File: src/rtl/parking_gate_arbiter.sv
// rtl/parking_gate_arbiter.sv - shared barrier gate arbiter for entry/exit lanes with occupancy tracking
module parking_gate_arbiter #(
  parameter int CAPACITY       = 8,
  parameter int CNT_W          = 4,
  parameter int TIMEOUT_CYCLES = 32,
  parameter int TMR_W          = 6
) (
  input  logic             clk,
  input  logic             resetN,
  input  logic             entryReq,
  input  logic             exitReq,
  input  logic             passOk,
  input  logic             sensorB,
  output logic             entryGrant,
  output logic             gateOpen,
  output logic             timeoutAlarm,
  output logic             lotFull,
  output logic [CNT_W-1:0] occupancy
);

  typedef enum logic [2:0] {
    IDLE,
    GRANT_ENTRY,
    OPEN_ENTRY,
    OPEN_EXIT,
    CLOSE,
    ALARM
  } state_t;

  localparam logic [CNT_W-1:0] CAP_VAL  = CNT_W'(CAPACITY);
  localparam logic [TMR_W-1:0] TMR_LAST = TMR_W'(TIMEOUT_CYCLES - 1);

  state_t           state;
  state_t           nextState;
  logic [TMR_W-1:0] timer;
  // 1 = the most recent service (closed or timed out) was the entry lane
  logic             lastServedEntry;
  logic             validEntry;
  logic             validExit;
  logic             isOpen;
  logic             leavingOpen;

  assign lotFull     = (occupancy == CAP_VAL);
  assign validEntry  = entryReq & ~lotFull;
  assign validExit   = exitReq;
  assign isOpen      = (state == OPEN_ENTRY) || (state == OPEN_EXIT);
  assign leavingOpen = isOpen && (nextState != state);

  // Next-state selection and state-decoded outputs
  always_comb begin
    nextState    = state;
    entryGrant   = 1'b0;
    gateOpen     = 1'b0;
    timeoutAlarm = 1'b0;
    case (state)
      IDLE: begin
        if (validEntry && validExit) begin
          // round-robin: serve the lane that did not go last
          nextState = lastServedEntry ? OPEN_EXIT : GRANT_ENTRY;
        end else if (validEntry) begin
          nextState = GRANT_ENTRY;
        end else if (validExit) begin
          nextState = OPEN_EXIT;
        end
      end
      GRANT_ENTRY: begin
        entryGrant = 1'b1;
        if (passOk) begin
          nextState = OPEN_ENTRY;
        end else if (!entryReq) begin
          nextState = IDLE;
        end
      end
      OPEN_ENTRY, OPEN_EXIT: begin
        gateOpen = 1'b1;
        // a car crossing on the last allowed cycle still counts as a pass
        if (sensorB) begin
          nextState = CLOSE;
        end else if (timer == TMR_LAST) begin
          nextState = ALARM;
        end
      end
      CLOSE: begin
        nextState = IDLE;
      end
      ALARM: begin
        timeoutAlarm = 1'b1;
        if (!entryReq && !exitReq && !sensorB) begin
          nextState = IDLE;
        end
      end
      default: begin
        nextState = IDLE;
      end
    endcase
  end

  // State register
  always_ff @(posedge clk or negedge resetN) begin
    if (!resetN) begin
      state <= IDLE;
    end else begin
      state <= nextState;
    end
  end

  // Open-gate timer: counts only while staying in an OPEN state, zero otherwise
  always_ff @(posedge clk or negedge resetN) begin
    if (!resetN) begin
      timer <= '0;
    end else if (isOpen && (nextState == state)) begin
      timer <= timer + TMR_W'(1);
    end else begin
      timer <= '0;
    end
  end

  // Direction of the service just finished; also drives the CLOSE update
  always_ff @(posedge clk or negedge resetN) begin
    if (!resetN) begin
      lastServedEntry <= 1'b0;
    end else if (leavingOpen) begin
      lastServedEntry <= (state == OPEN_ENTRY);
    end
  end

  // Occupancy update on a completed passage, saturating at both ends
  always_ff @(posedge clk or negedge resetN) begin
    if (!resetN) begin
      occupancy <= '0;
    end else if (state == CLOSE) begin
      if (lastServedEntry) begin
        if (occupancy != CAP_VAL) begin
          occupancy <= occupancy + CNT_W'(1);
        end
      end else if (occupancy != '0) begin
        occupancy <= occupancy - CNT_W'(1);
      end
    end
  end

endmodule
File: config.mk
export PLATFORM = ihp-sg13g2
export DESIGN_NAME = parking_gate_arbiter
export DESIGN_NICKNAME = d
export VERILOG_FILES = /design/src/rtl/parking_gate_arbiter.sv
export SDC_FILE = /design/constraint.sdc
export NUM_CORES = 1
export LEC_CHECK = 0
export ABC_AREA = 1
export BUFFER_PORTS_ARGS = -buffer_cell sg13g2_buf_4
export CORE_AREA = 25 25 88 91
export DETAILED_ROUTE_END_ITERATION = 16
export DIE_AREA = 0 0 113 116
export PLACE_DENSITY_LB_ADDON = 0.15
export SETUP_SLACK_MARGIN = 0.4
export SLEW_MARGIN = 10
export SYNTH_ARGS = -nofsm -noshare
export SYNTH_HDL_FRONTEND = slang
export SYNTH_SLANG_ARGS = --single-unit
export TNS_END_PERCENT = 20
File: constraint.sdc
create_clock -name clk -period 1.38 [get_ports clk]
set_input_delay 0.138 -clock clk [delete_from_list [all_inputs] [get_ports clk]]
set_output_delay 0.138 -clock clk [all_outputs]
set_load 0.1 [all_outputs]
== Word level (Yosys, flattened, before mapping) ==
Cells that the tools add are included.

* Add/subtract/negate cells: 3
* Multipliers: 0
* Div/mod/pow operators: 0
* $lt $le $gt $ge: 0
* Equality and inequality tests: 11
* Shift operators: 0
* Multiplexer cells: 17
* Bitwise logic cells: 2
* Reductions and logical operators: 14

{| class="wikitable"
|+ Operator list
! cell !! count
|-
| two-way mux 3 bit || 8
|-
| two-way mux 4 bit || 3
|-
| one-hot mux 3 bit (4 select lines) || 1
|-
| adder 6 x 1 -> 6 bit (second input constant) || 1
|-
| == test 3 x 2 -> 1 bit (second input constant) || 2
|-
| == test 3 bit (second input constant) || 2
|-
| == test 6 x 5 -> 1 bit (second input constant) || 1
|-
| two-way mux 6 bit || 1
|-
| logical AND 1 bit || 5
|-
| adder 4 x 1 -> 4 bit (second input constant) || 1
|-
| == test 4 bit (second input constant) || 1
|-
| inequality test 4 bit (second input constant) || 1
|-
| nonzero test 4 bit || 1
|-
| subtractor 4 x 1 -> 4 bit (second input constant) || 1
|-
| == test 3 x 1 -> 1 bit (second input constant) || 1
|-
| == test 3 bit || 1
|-
| zero test 1 bit || 3
|-
| zero test 3 bit || 1
|-
| two-way mux 1 bit || 3
|-
| inequality test 3 bit || 1
|-
| AND reduction 3 bit || 1
|-
| two-way mux 2 bit || 1
|-
| inequality test 2 x 1 -> 1 bit (second input constant) || 1
|-
| nonzero test 2 bit || 1
|-
| 4 further kinds || 4
|}

* Bits in registers: 14
* Bits in latches: 0
* Memory bits (writable): 0
* Memory bits (read-only): 0
* Input port bits: 6
* Word-level logic and storage cells: 51
* Memories: 0

== Depth between registers and ports, before layout ==
Gate-level depths: netlist of run 1.

* Depth in word-level cells: 9
* Gate-level depth with buffers: 8
* Gate-level depth less buffers: 8

== Least setup slack after synthesis of run 1 ==
OpenSTA, ideal clock, no wires.

* Kind: register to register
* Start point: register occupancy[0]
* End point: register state[1]
* Data arrival time: 1.606 ns
* Required time: 1.258 ns
* Slack: -0.348 ns
* Stages on the path, launching flop included: 8
* Path buffers: 0
* Period minus slack after synthesis: 1.728 ns
* Cells stage by stage: dfrbpq_1 inv_1 nand3_1 nor2b_1 nor2_1 nand2_1 nand3_1 nand3_1

* Cells in the longest elaborated chain, start to end: 6

{| class="wikitable"
|+ Ends and longest elaborated chain
! what !! RTL line !! source
|-
| from (decl) || 18 || <nowiki>output logic [CNT_W-1:0] occupancy</nowiki>
|-
| from (signal assigned) || 134 || <nowiki>occupancy <= occupancy + CNT_W'(1);</nowiki>
|-
| from (signal assigned) || 137 || <nowiki>occupancy <= occupancy - CNT_W'(1);</nowiki>
|-
| == test 4 bit * || 43 || <nowiki>assign lotFull = (occupancy == CAP_VAL);</nowiki>
|-
| via lotFull || 17 || <nowiki>output logic lotFull,</nowiki>
|-
| inverter 1 bit * || 44 || <nowiki>assign validEntry = entryReq & ~lotFull;</nowiki>
|-
| bitwise AND 1 bit * || 44 ||
|-
| two-way mux 3 bit / logical AND 1 bit (equally long branches) || 60, 57 ||
|-
| two-way mux 3 bit * || 57 || <nowiki>if (validEntry && validExit) begin</nowiki>
|-
| one-hot mux 3 bit (4 select lines) * || 55 || <nowiki>case (state)</nowiki>
|-
| via nextState[1] || 34 || <nowiki>state_t nextState;</nowiki>
|-
| to (signal assigned) || 103 || <nowiki>state <= nextState;</nowiki>
|-
| to (decl) || 33 || <nowiki>state_t state;</nowiki>
|}

The timed path passes the listed nets; every way through them passes the cells marked *.
A chain may end at the register's enable or synchronous reset.

== Worst setup path in the final report of run 1 ==
* Start point: register timer[1]
* End point: register state[0]

* Cells in the longest elaborated chain, start to end: 4

{| class="wikitable"
|+ Ends and longest elaborated chain
! what !! RTL line !! source
|-
| from (decl) || 35 || <nowiki>logic [TMR_W-1:0] timer;</nowiki>
|-
| from (signal assigned) || 112 || <nowiki>timer <= timer + TMR_W'(1);</nowiki>
|-
| == test 6 x 5 -> 1 bit || 79 || <nowiki>end else if (timer == TMR_LAST) begin</nowiki>
|-
| two-way mux 3 bit || 79 ||
|-
| two-way mux 3 bit || 77 || <nowiki>if (sensorB) begin</nowiki>
|-
| one-hot mux 3 bit (4 select lines) || 55 ||
|-
| via nextState[0] || 34 ||
|}

The timed path passes the listed nets, and every way through them passes these cells.

==> results by stage, run 1 <==
Logic synthesis:
- The share of the synthesized area in compound gates (AO/OA/AOI/OAI) is 4.56%.
- Summed over its instances, the top area cell type makes up 49.3% of the synthesized netlist area.
- The warning count from the yosys run is 1.
- The cell taking the most area after synthesis is dfrbpq_1.
- Of the synthesized area, sequential elements account for 49.3%.
- The synthesized area is 1390 um^2.
- Multiplexer cells account for 0% of the synthesized area.
- The synthesized area per cell is 13.5 um^2.
- Synthesis inferred 14 register bits.
- The synthesized netlist contains 14 unique library cells.
- By area, the combinational part of the netlist is dominated by simple AND/OR/NAND/NOR gates.
- When the netlist entered floorplanning its net count stood at 109.
- Summing the areas of all xor and xnor instances in the mapped netlist gives 4.17% of the synthesized area.
- Synthesis produced a netlist whose cell count is 103.
- Sorting the synthesized cells by area gives the leading types as dfrbpq_1 49%, nand2_1 13%, inv_1 8.2%, nand3_1 6.5%, nor2_1 5.7%.
- The simple-gate share of the synthesized area is 33.8%.

Final layout:
- The final cell count without fillers is 128.
- The antenna diode count is 0.
- The area added between synthesis and finish is 25.7%.
- After the last flow step, the layout net total stands at 136.
- Of the cells placed in the final design, the portion with a size suffix greater than 1 is 29.7%.

Timing:
- The worst clock skew is 0.00100 ns.
- The post-route setup TNS is 0 ns.
- The final count of hold timing violations is 0.
- The worst slew slack as a fraction of its limit is 90.7%.
- The max-fanout violation count was 0.
- The routed design could run at a clock period as short as 0.949 ns.
- The final max-slew violation count is 0.
- On the final layout, the worst hold slack is 0.162 ns.
- Of the available clock period, the critical path in the final layout requires 68.8%.
- The final setup violation count is 0.
- The slew at the pin closest to its max-slew limit is 0.234 ns.
- The highest clock rate is 1050 MHz.
- Setup repair after global routing could not meet its margin everywhere.

Power and ir drop:
- The clock network burns 6.7% of the power.
- In this run, flip-flops and latches consume 43.0% of the power.
- In this run, the combinational gates consume 50.3% of the power.
- The worst-case vdd ir drop is 9.01 mV.
- The analysis attributes to net switching a power of 0.000774 W.
- The total power after layout is 0.00185 W.
- The switching power share of the total is 41.8%.
- The leakage power figure is 149 nW.
- The internal power component is 0.00108 W.
- The total power per unit cell area is 1060 nW/um^2.

Run status:
- The flow ran to the end, and the final reports show no timing, DRC or antenna violations.

Critical path:
- The critical path starts at timer[1].
- The data arrival time of the critical path is 1.01 ns.
- Data on the critical path is required at its endpoint by 1.44 ns.
- In this run the critical register-to-register path is launched from timer[1].
- The type of the setup path with the least slack is reg2reg.
- STA classifies the critical path endpoint as a flip-flop.
- The top fanout value on the critical path is 3.
- The worst setup path is launched from a flip-flop.

Flow run:
- The max-cap check violation count is 0.

Floorplanning:
- The floorplan step set the die width to 113 um.
- The design received a total of 0 well taps at floorplan.
- The starting density of the core is 34.7%.
- During I/O placement, the number of pins put on the boundary was 14.
- Row generation in the floorplan step produced 17 rows.
- The core region is 4010 um^2.
- The total die area is 13100 um^2.
- The floorplan step set the die height to 116 um.

Hold path:
- The min-delay analysis places its worst path in the category in2reg.
- The worst hold path startpoint is exitReq.

Clock network:
- The clock root buffer is buf_2.
- Clock latency on the worst-skew pair, taken at its later pin, is 0.17 ns.
- Clock-pin slew was measured on the worst setup and hold paths at 0.08 ns.
- Counting along the longest clock path gives a buffer depth of 2.
- The CTS sink count is 14.
- The number of buffers inserted during clock tree synthesis is 3.
- CTS built an H-tree with a depth of 1.
- TritonCTS built the clock tree.

Global route:
- The number of global-route vias before repair came to 690.
- The remaining global-route overflow is 0.
- The largest net degree at the start of global routing is 9.
- In the global route stage, overall resource usage came out at 2.81%.
- The initial antenna violation count was 0.
- The first global-routing pass estimated 3990 um of wire.

Placed design:
- During placement, the flow inserted port buffers numbering 13.
- The sum of net half-perimeters after detailed placement is 1980 um.
- After detailed placement, the design holds a cell count of 117.
- The placer congestion estimate is 0.491.

Drt:
- Before antenna repair, the detailed router went through 4 iterations.
- The detailed router placed 655 vias in this run.
- After detailed routing, the number of remaining DRC violations is 0.
- Once detail routing completed, the nets flagged for antenna violations numbered 0.
- The total routed wirelength is 2470 um.
- Dividing the detail-routed wire length by the instance count gives 19.3 um.
- For this block, the initial DRC count from the detailed router was 29.
- The post-detailed-route via-to-cell ratio is 5.12.
-- power groups by stage --
stage | sequential [W] | combinational [W] | clock [W]
floorplan | 0.000967 | 0.000510 | 0
global placement | 0.000808 | 0.000884 | 0
detailed placement | 0.000809 | 0.000885 | 0
CTS | 0.000794 | 0.000898 | 0.000130
global route | 0.000809 | 0.00102 | 0.000142
finish | 0.000796 | 0.000933 | 0.000124
-- per-layer routing --
layer	global-route usage [%]	wire length, um	up-vias
Metal5	0	0	-
Metal4	0	18	0
Metal3	4.40	997	8
Metal2	7.10	1450	269
Metal1	-	-	378
-- layout by cell type (no fill, tap or decap) --
cell type  count
nor2_1        10
buf_1          8
a21oi_1        2
nand3_1       10
buf_8          2
inv_4          1
dfrbpq_1       7
inv_1         16
nand2_1       21
inv_2          4
buf_2          3
xnor2_1        2
nor3_2         3
xor2_1         2
dfrbpq_2       7
nor3_1         4
o21ai_1        5
buf_4         12
nor2b_2        1
nor2_2         2
nand2_2        3
nand2b_1       1
nor2b_1        2
-- worst max-delay path, cell delays in order, from the launching register on --
cell	delay, ns
dfrbpq_1	0.22
nand2_2	0.08
nor3_2	0.13
nand3_1	0.15
buf_1	0.10
nor2_1	0.07
nor2b_1	0.05
nand3_1	0.04
-- timing repair --
action	CTS	global route
setup buffers	0	8
resized for setup	1	4
hold buffers	0	0
pin swaps	0	5
endpoints found under the setup margin	3	14
-- worst paths after layout --
kind,end,slack (ns),depth (start not counted)
worst max-delay path,state[0],0.43,7
worst min-delay path,state[1],0.16,3
worst max register to register,state[0],0.43,7
worst min register to register,timer[5],0.29,2
max in group asynchronous,lastServedEntry,0.92,2
min in group asynchronous,timer[3],0.17,1
-- layout make-up --
class | instances | area (um^2)
clock buffers | 3 | 27.2
fillers | 256 | 2260
inverters | 21 | 127
multi-input cells | 68 | 617
flip-flops and latches | 14 | 699
repair buffers | 22 | 279
-- flip-flops by register name (all words and copies together), names as in the netlist --
| name | count |
|---|---|
| state | 3 |
| timer | 6 |
| occupancy | 4 |
| lastServedEntry | 1 |
-- cell families after synthesis --
logic type,after synthesis
AOI/OAI and AO/OA,7
and+or+nand+nor,57
xor gates and xnor gates,4
DFF,14
buffers and inverters,21
-- Yosys cell counts, drive strengths merged --
cell type  instances
xor2               2
nand2             24
a21oi              2
nor2b              3
nand2b             1
dfrbpq            14
inv               21
o21ai              5
xnor2              2
nor3               7
nand3             10
nor2              12
-- through the flow --
step,util (%),cell area (um^2),worst slack [ns]
6_report,43.6,1750,0.431
5_1_grt,43.6,1750,0.360
4_1_cts,41.4,1660,0.372
3_5_place_dp,40.5,1630,0.403
3_3_place_gp,40.5,1630,0.408
2_1_floorplan,-,1430,0.184
(Power assumes the default switching activity.)
==> inputs of run 2 (changes only) <==
clock period = 0.8 ns   (was 1.38 ns; I/O delays follow)
==> run 2 against run 1 <==
The flow now finishes with violations (negative setup slack). Sequential power rose by 70%. Global-route usage is 0.77 points higher. Clock power is 73% higher. Cell count increased by 23%. Critical endpoint is now lotFull. Setup slack got worse by 0.53 ns. Register-to-register slack got worse by 0.50 ns.
==> results by stage, run 2 (same netlist as run 1, synthesis figures left out) <==
Power and ir drop:
- The total power per unit cell area is 1810 nW/um^2 (was 1060 nW/um^2).
- The worst-case vdd ir drop was 23.4 mV (was 9.01 mV).
- The leakage power figure came to 132 nW (was 149 nW).

Drt:
- The number of remaining DRC errors is 0 (unchanged).
- The Metal4 wire length was 74 um (was 18 um).
- The routed length on Metal2 is 1790 um (was 1450 um).
- The number of violations reported at the end of detailed-routing iteration 0 came to 59 (was 29).
- The remaining number of nets flagged by the antenna check after routing is 0 (unchanged).
- The routed wirelength normalized by instance count is 19.2 um (was 19.3 um).
- The first-pass detailed-route iteration total is 4 (unchanged).
- The length of routed Metal3 wiring is 1160 um (was 997 um).
- The top layer reached by signal wires is Metal4 (unchanged).
- The post-detailed-route via-to-cell ratio was 5.24 (was 5.12).
- The total vias in the final route is 823 (was 655).
- The total routed wirelength is 3020 um (was 2470 um).

Critical path:
- The type of the setup path with the least slack is reg2out (was reg2reg).
- The top fanout value on the critical path was 2 (was 3).
- The startpoint class of the critical path is a flip-flop (unchanged).
- The family with the most delay on the worst path is flip-flops (was simple AND/OR/NAND/NOR gates).
- The required time of the worst setup path is 0.72 ns (was 1.44 ns).
- The slowest cell on the critical path is dfrbpq_2 (was dfrbpq_1).
- The kind of end point of the critical path is a primary output (was flip-flop).
- The number of cells on the critical path is 5 (was 7).
- Critical-path cell list: inv_4 > nand3_1 > nor2b_2 > buf_2 > buf_16 (was nand2_2 > nor3_2 > nand3_1 > buf_1 > nor2_1 > nor2b_1 > nand3_1).
- The data arrival time of the critical path is 0.82 ns (was 1.01 ns).
- The buffers plus inverters on the worst setup path is 3 (was 1).
- The delay of the slowest cell on the worst path is 0.22 ns (about the same).
- The number of cells on the worst reg-to-reg path is 7 (unchanged).

Floorplanning:
- The core outline area is 4010 um^2 (unchanged).
- The number of cell rows is 17 (unchanged).
- The starting density of the core is 34.7% (unchanged).
- The total die area came to 13100 um^2 (unchanged).
- The horizontal die dimension is 113 um (unchanged).
- The number of well-tap cells placed was 0 (unchanged).
- The number of ports placed on the die boundary is 14 (unchanged).
- The vertical extent of the die came to 116 um (unchanged).

Final layout:
- The largest register by flop count is timer (unchanged).
- The sequential cell area in the final layout is 700 um^2 (was 699 um^2).
- The net total in the final layout is 165 (was 136).
- The multi-input combinational cell area is 644 um^2 (was 617 um^2).
- The proportion of layout cells with a drive suffix above 1 is 36.3% (was 29.7%).
- The flip-flop count of the largest register, all copies and words added is 6 (unchanged).
- Registers with the most flip-flops: timer x6, occupancy x4, state x3 (unchanged).
- The most common cell after layout, fill and taps aside is buf_1 (was nand2_1).
- The area added between synthesis and finish is 59.1% (was 25.7%).
- Leading cell types in the layout, fill and taps excluded: 30 x buf_1, 16 x nand2_1, 12 x inv_1 (was 21 x nand2_1, 16 x inv_1, 12 x buf_4).
- The antenna diode count is 0 (unchanged).
- The total of fill cells in the finished design is 224 (was 256).

Placed design:
- The sum of net half-perimeters after detailed placement is 2260 um (was 1980 um).
- The port buffer count is 13 (unchanged).
- The worst slack at placement came to -0.0932 ns (was 0.403 ns).
- The placer congestion estimate is 0.482 (was 0.491).

Clock network:
- The number of buffers inserted during clock tree synthesis is 3 (unchanged).
- The maximum count of clock buffers along a single path came to 2 (unchanged).
- The CTS sink count is 14 (unchanged).
- The clock root buffer is buf_2 (unchanged).
- The H-tree level count is 1 (unchanged).
- The clock-pin slew reported for the worst setup and hold paths after clock tree synthesis is 0.08 ns (about the same).
- The clock tree from TritonCTS is done (unchanged).
- The clock latency on the worst-skew pair is 0.18 ns (was 0.17 ns).

Timing:
- The final max-slew violation count is 0 (unchanged).
- The max-fanout violation count is 0 (unchanged).
- Of the available clock period, the critical path in the final layout requires 113%.
- The final setup violation count was 11 (was 0).
- Setup repair after global routing missed its margin: yes (unchanged).
- The final count of hold timing violations came to 0 (unchanged).
- The worst clock skew is 0.00518 ns (was 0.00100 ns).
- The final period demand of the worst path is 0.901 ns.
- The post-route setup TNS was -0.492 ns (was 0 ns).
- The highest clock rate is 1110 MHz.
- The post-route worst setup slack is -0.101 ns (was 0.431 ns).
- The worst slew slack as a fraction of its limit is 94.6% (was 90.7%).
- The slew at the pin closest to its max-slew limit is 0.136 ns (was 0.234 ns).

Global route:
- The initial antenna violation count is 0 (unchanged).
- The first-pass GRT wire length is 5130 um (was 3990 um).
- The number of global-route vias before repair is 833 (was 690).
- The largest net degree at the start of global routing is 9 (unchanged).
- The remaining global-route overflow was 0 (unchanged).
- The aggregate global-route resource usage was 3.58% (was 2.81%).

Flow run:
- The max-cap check violation count is 0 (unchanged).

Run status:
- Status: finished, violations left (was finished, final reports clean).
- The final reports fail on negative setup slack.

Hold path:
- The class of the tightest hold or removal check was in2async (was in2reg).
## run 2: cell types whose count changed in the layout (fill, tap and decap cells not counted), moves of 5 or more
cell	delta
buf_1	+22
buf_4	-5
buf_8	+5
nand2_1	-5
nand2_2	+5
## run 2: power breakdown
group          internal (W)  switching, W
Sequential          0.00125     0.0000981
Combinational       0.00112       0.00133
Clock             0.0000758      0.000139
## run 2: path summary, 6_finish.rpt
kind	from	end	slack [ns]
worst max register to register	state[0]	state[1]	-0.07
worst max-delay path	occupancy[0]	lotFull	-0.10
worst min-delay path	resetN	state[2]	0.12
max in group asynchronous	resetN	timer[1]	0.47
min in group clk	exitReq	state[1]	0.13
worst min register to register	timer[5]	timer[5]	0.29
## run 2: routing by layer
metal	global-route usage [%]	vias to the layer above
Metal5	0	-
Metal4	0	0
Metal3	4.98	16
Metal2	9.81	368
Metal1	-	439
## run 2: repair_timing
action | 4_1_cts | 5_1_grt
endpoints found under the setup margin | 22 | 22
resized for setup | 31 | 11
pin swaps | 4 | 2
hold buffers | 0 | 0
setup buffers | 7 | 0
## run 2: through the flow
stage               power, W  hold WS (ns)  util, %  area [um^2]  cells
floorplan            0.00255         0.177        -         1430    103
detailed placement   0.00315         0.276     46.1         1850    147
global placement     0.00313         0.280     46.1         1850    147
global route         0.00425         0.107     55.2         2210    157
CTS                  0.00392         0.115     54.0         2170    157
finish               0.00401         0.120     55.2         2210    157
## run 2: cell type report
type | count | share of cell area, %
sequential | 14 | 31.6
timing repair buffer | 51 | 31.3
multi-input combinational | 68 | 29.1
inverter | 21 | 6.72
clock buffer | 3 | 1.23
==> inputs of run 3 (changes only) <==
ABC_AREA = unset   (was 1)
==> run 3 against run 2 <==
The flow still finishes with violations (negative setup slack). Global-route usage shrank 0.44 points. Power shrank 5.7%. Hold slack lost 0.035 ns. Highest routed layer is now Metal3.
==> results by stage, run 3 <==
Final layout:
- The total of fill cells in the finished design is 230 (was 224).
- The net total in the final layout is 136 (was 165).
- Leading cell types in the layout, fill and taps excluded: 19 x buf_1, 13 x buf_2, 8 x buf_4 (was 30 x buf_1, 16 x nand2_1, 12 x inv_1).
- The final cell count without fillers is 129 (was 157).
- The most common cell after layout, fill and taps aside was buf_1 (unchanged).
- The area added between synthesis and finish is 51.3% (was 59.1%).
- Registers with the most flip-flops: timer x6, occupancy x4, state x3 (unchanged).
- The largest register by flop count is timer (unchanged).
- The multi-input combinational cell area is 699 um^2 (was 644 um^2).
- The sequential cell area in the final layout is 699 um^2 (was 700 um^2).
- The antenna diode count was 0 (unchanged).
- The flip-flop count of the largest register, all copies and words added is 6 (unchanged).
- The proportion of layout cells with a drive suffix above 1 is 43.4% (was 36.3%).

Global route:
- The remaining global-route overflow is 0 (unchanged).
- The largest net degree at the start of global routing was 9 (unchanged).
- The initial antenna violation count is 0 (unchanged).
- The aggregate global-route resource usage is 3.14% (was 3.58%).
- The first-pass GRT wire length is 4540 um (was 5130 um).
- The number of global-route vias before repair was 738 (was 833).

Critical path:
- The required time of the worst setup path is 0.72 ns (about the same).
- The capturing instance or port of the critical path is entryGrant (was lotFull).
- The top fanout value on the critical path is 2 (unchanged).
- The slowest cell on the critical path is dfrbpq_2 (unchanged).
- The capture instance of the worst register-to-register path is occupancy[2] (was state[1]).
- The kind of end point of the critical path is a primary output (unchanged).
- The delay of the slowest cell on the worst path is 0.21 ns (was 0.22 ns).
- The type of the setup path with the least slack was reg2out (unchanged).
- The start point of the critical path is state[0] (was occupancy[0]).
- The critical path's most frequent cell is nor2b_2.
- Critical-path cell list: nor2b_2 > buf_2 > nor2b_2 > buf_8 (was inv_4 > nand3_1 > nor2b_2 > buf_2 > buf_16).
- The start of the worst register-to-register path was state[0] (unchanged).
- The data arrival time of the critical path is 0.84 ns (was 0.82 ns).
- The internal reg-to-reg setup slack is -0.09 ns (was -0.07 ns).
- The number of cells on the worst reg-to-reg path is 6 (was 7).
- The startpoint class of the critical path is a flip-flop (unchanged).

Drt:
- The first-pass detailed-route iteration total is 2 (was 4).
- The total routed wirelength came to 2840 um (was 3020 um).
- The post-detailed-route via-to-cell ratio is 5.36 (was 5.24).
- The routed wirelength normalized by instance count came to 22.0 um (was 19.2 um).
- The number of violations reported at the end of detailed-routing iteration 0 is 72 (was 59).
- The total vias in the final route is 692 (was 823).
- The number of remaining DRC errors is 0 (unchanged).
- The remaining number of nets flagged by the antenna check after routing came to 0 (unchanged).

Timing:
- The worst clock skew came to 0.0131 ns (was 0.00518 ns).
- The max-fanout violation count is 0 (unchanged).
- The final max-slew violation count is 0 (unchanged).
- The post-route worst setup slack is -0.125 ns (was -0.101 ns).
- The worst slew slack as a fraction of its limit is 92.1% (was 94.6%).
- The final period demand of the worst path is 0.925 ns (was 0.901 ns).
- The slew at the pin closest to its max-slew limit came to 0.197 ns (was 0.136 ns).
- The share of the clock period used by the worst path after layout is 116% (was 113%).
- The highest clock rate was 1080 MHz (was 1110 MHz).
- The final count of hold timing violations is 0 (unchanged).
- The final setup violation count is 11 (unchanged).
- The post-route setup TNS came to -0.647 ns (was -0.492 ns).
- Setup repair after global routing missed its margin: yes (unchanged).

Clock network:
- The H-tree level count is 1 (unchanged).
- The clock latency on the worst-skew pair is 0.18 ns (about the same).
- The clock tree from TritonCTS is done (unchanged).
- The CTS sink count came to 14 (unchanged).
- The clock root buffer is buf_2 (unchanged).
- The clock-pin slew reported for the worst setup and hold paths after clock tree synthesis was 0.08 ns (about the same).
- The total of hold buffers inserted after clock tree synthesis was 0 (unchanged).
- The number of buffers inserted during clock tree synthesis is 3 (unchanged).
- The maximum count of clock buffers along a single path is 2 (unchanged).

Logic synthesis:
- Area contributors post-synth: dfrbpq_1 50%, xor2_1 7.5%, nor2_1 4.8%, nand2_1 3.7%, nor3_1 3.3% (was dfrbpq_1 49%, nand2_1 13%, inv_1 8.2%, nand3_1 6.5%, nor2_1 5.7%).
- The gate count of the mapped netlist is 83 (was 103).
- The number of different library cells in the post-synthesis netlist was 23 (was 14).
- The cell taking the most area after synthesis is dfrbpq_1 (unchanged).
- The share of the yosys chip area belonging to registers came to 50.3% (was 49.3%).
- The number of nets in the synthesized netlist is 89 (was 109).
- Top cells by count, synth: 14 x dfrbpq_1, 9 x nor2_1, 8 x inv_1 (was 24 x nand2_1, 21 x inv_1, 14 x dfrbpq_1).
- The warning count from the yosys run is 1 (unchanged).
- The share of the synthesized area in the top cell type was 50.3% (was 49.3%).
- The synthesized area per cell was 16.4 um^2 (was 13.5 um^2).
- The dominant synthesized flop cell is dfrbpq_1 (unchanged).
- The post-synthesis register bit count came to 14 (unchanged).
- The most numerous cell in the Yosys netlist is dfrbpq_1 (was nand2_1).
- The synthesized area came to 1360 um^2 (was 1390 um^2).

Placed design:
- The post-placement cell count is 117 (was 147).
- The port buffer count is 13 (unchanged).
- The sum of net half-perimeters after detailed placement is 2020 um (was 2260 um).
- The placer congestion estimate came to 0.468 (was 0.482).

Floorplanning:
- The vertical extent of the die came to 116 um (unchanged).
- The total die area is 13100 um^2 (unchanged).
- The number of well-tap cells placed is 0 (unchanged).
- The horizontal die dimension is 113 um (unchanged).
- The number of cell rows is 17 (unchanged).
- The number of ports placed on the die boundary is 14 (unchanged).
- The core outline area is 4010 um^2 (unchanged).
- The starting density of the core is 34.0% (was 34.7%).

Run status:
- Status: finished, violations left (unchanged).
- Failing checks: negative setup slack (unchanged).

Hold path:
- The class of the tightest hold or removal check was in2reg (was in2async).

Flow run:
- The max-cap check violation count was 0 (unchanged).

Power and ir drop:
- The leakage power figure came to 139 nW (was 132 nW).
- The worst-case vdd ir drop was 13.6 mV (was 23.4 mV).
- The total power per unit cell area is 1830 nW/um^2 (was 1810 nW/um^2).
run 3: cell count changes after synthesis, moves of 3 or more:
cell | before | now
nand2_1 | 24 | 7
and2_1 | 0 | 3
inv_1 | 21 | 8
nand3_1 | 10 | 3
xor2_1 | 2 | 7
run 3: routing by layer:
metal	GRT usage [%]	wire length (um)	vias to the layer above
Metal5	0	0	-
Metal4	0	0	0
Metal3	4.73	1130	0
Metal2	8.16	1710	312
Metal1	-	-	380
run 3: stage by stage:
stage	util [%]	hold WS [ns]	power, W	instance area [um^2]	worst slack [ns]
after global routing	51.4	0.0961	0.00396	2060	-0.180
after detailed placement	44.5	0.263	0.00310	1780	-0.0780
after CTS	49.5	0.0830	0.00360	1980	-0.0972
after floorplan	-	0.177	0.00257	1430	-0.177
after global placement	44.5	0.259	0.00311	1780	-0.0610
final	51.4	0.0851	0.00378	2060	-0.125
run 3: final cells by class:
type / count / share of cell area (%)
Clock buffer: 4 / 1.67
Inverter: 8 / 2.99
Multi-Input combinational cell: 60 / 33.9
Sequential cell: 14 / 33.9
Timing Repair Buffer: 43 / 27.6
run 3: timing repair:
action	4_1_cts	5_1_grt
endpoints found under the setup margin	22	22
pin swaps	6	4
gates resized for setup	14	14
setup buffers	8	0
run 3: worst max-delay path, delay by kind of cell, from the launching register on:
| family | cells | cell delay (ns) |
|---|---|---|
| buffers and inverters | 2 | 0.22 |
| flip-flops | 1 | 0.21 |
| AND/OR/NAND/NOR | 2 | 0.23 |
run 3: kinds of logic (layout without fill, tap and decap cells):
| kind of cell | after synthesis | count (layout) | share of synthesized area, % |
|---|---|---|---|
| buffers and inverters | 9 | 55 | 3.86 |
| AOI/OAI and AO/OA | 10 | 10 | 8.12 |
| xor gates and xnor gates | 10 | 10 | 10.7 |
| muxes | 1 | 1 | 1.33 |
| DFF | 14 | 14 | 50.3 |
| and+or+nand+nor | 39 | 39 | 25.7 |
run 3: where the power goes:
| group | switching (W) | internal (W) |
|---|---|---|
| clock network | 0.000135 | 0.0000893 |
| logic | 0.00121 | 0.000955 |
| registers | 0.000132 | 0.00126 |
| total | 0.00147 | 0.00231 |
run 3: how the worst min path moves through the flow:
stage                        start              end  slack, ns  depth (start not counted)
after floorplan             resetN  lastServedEntry       0.18                          0
after global placement    timer[5]         timer[5]       0.26                          2
after detailed placement  timer[5]         timer[5]       0.26                          2
after CTS                   passOk         state[1]       0.08                          3
after global routing        passOk         state[1]        0.1                          3
final                       passOk         state[1]       0.09                          3
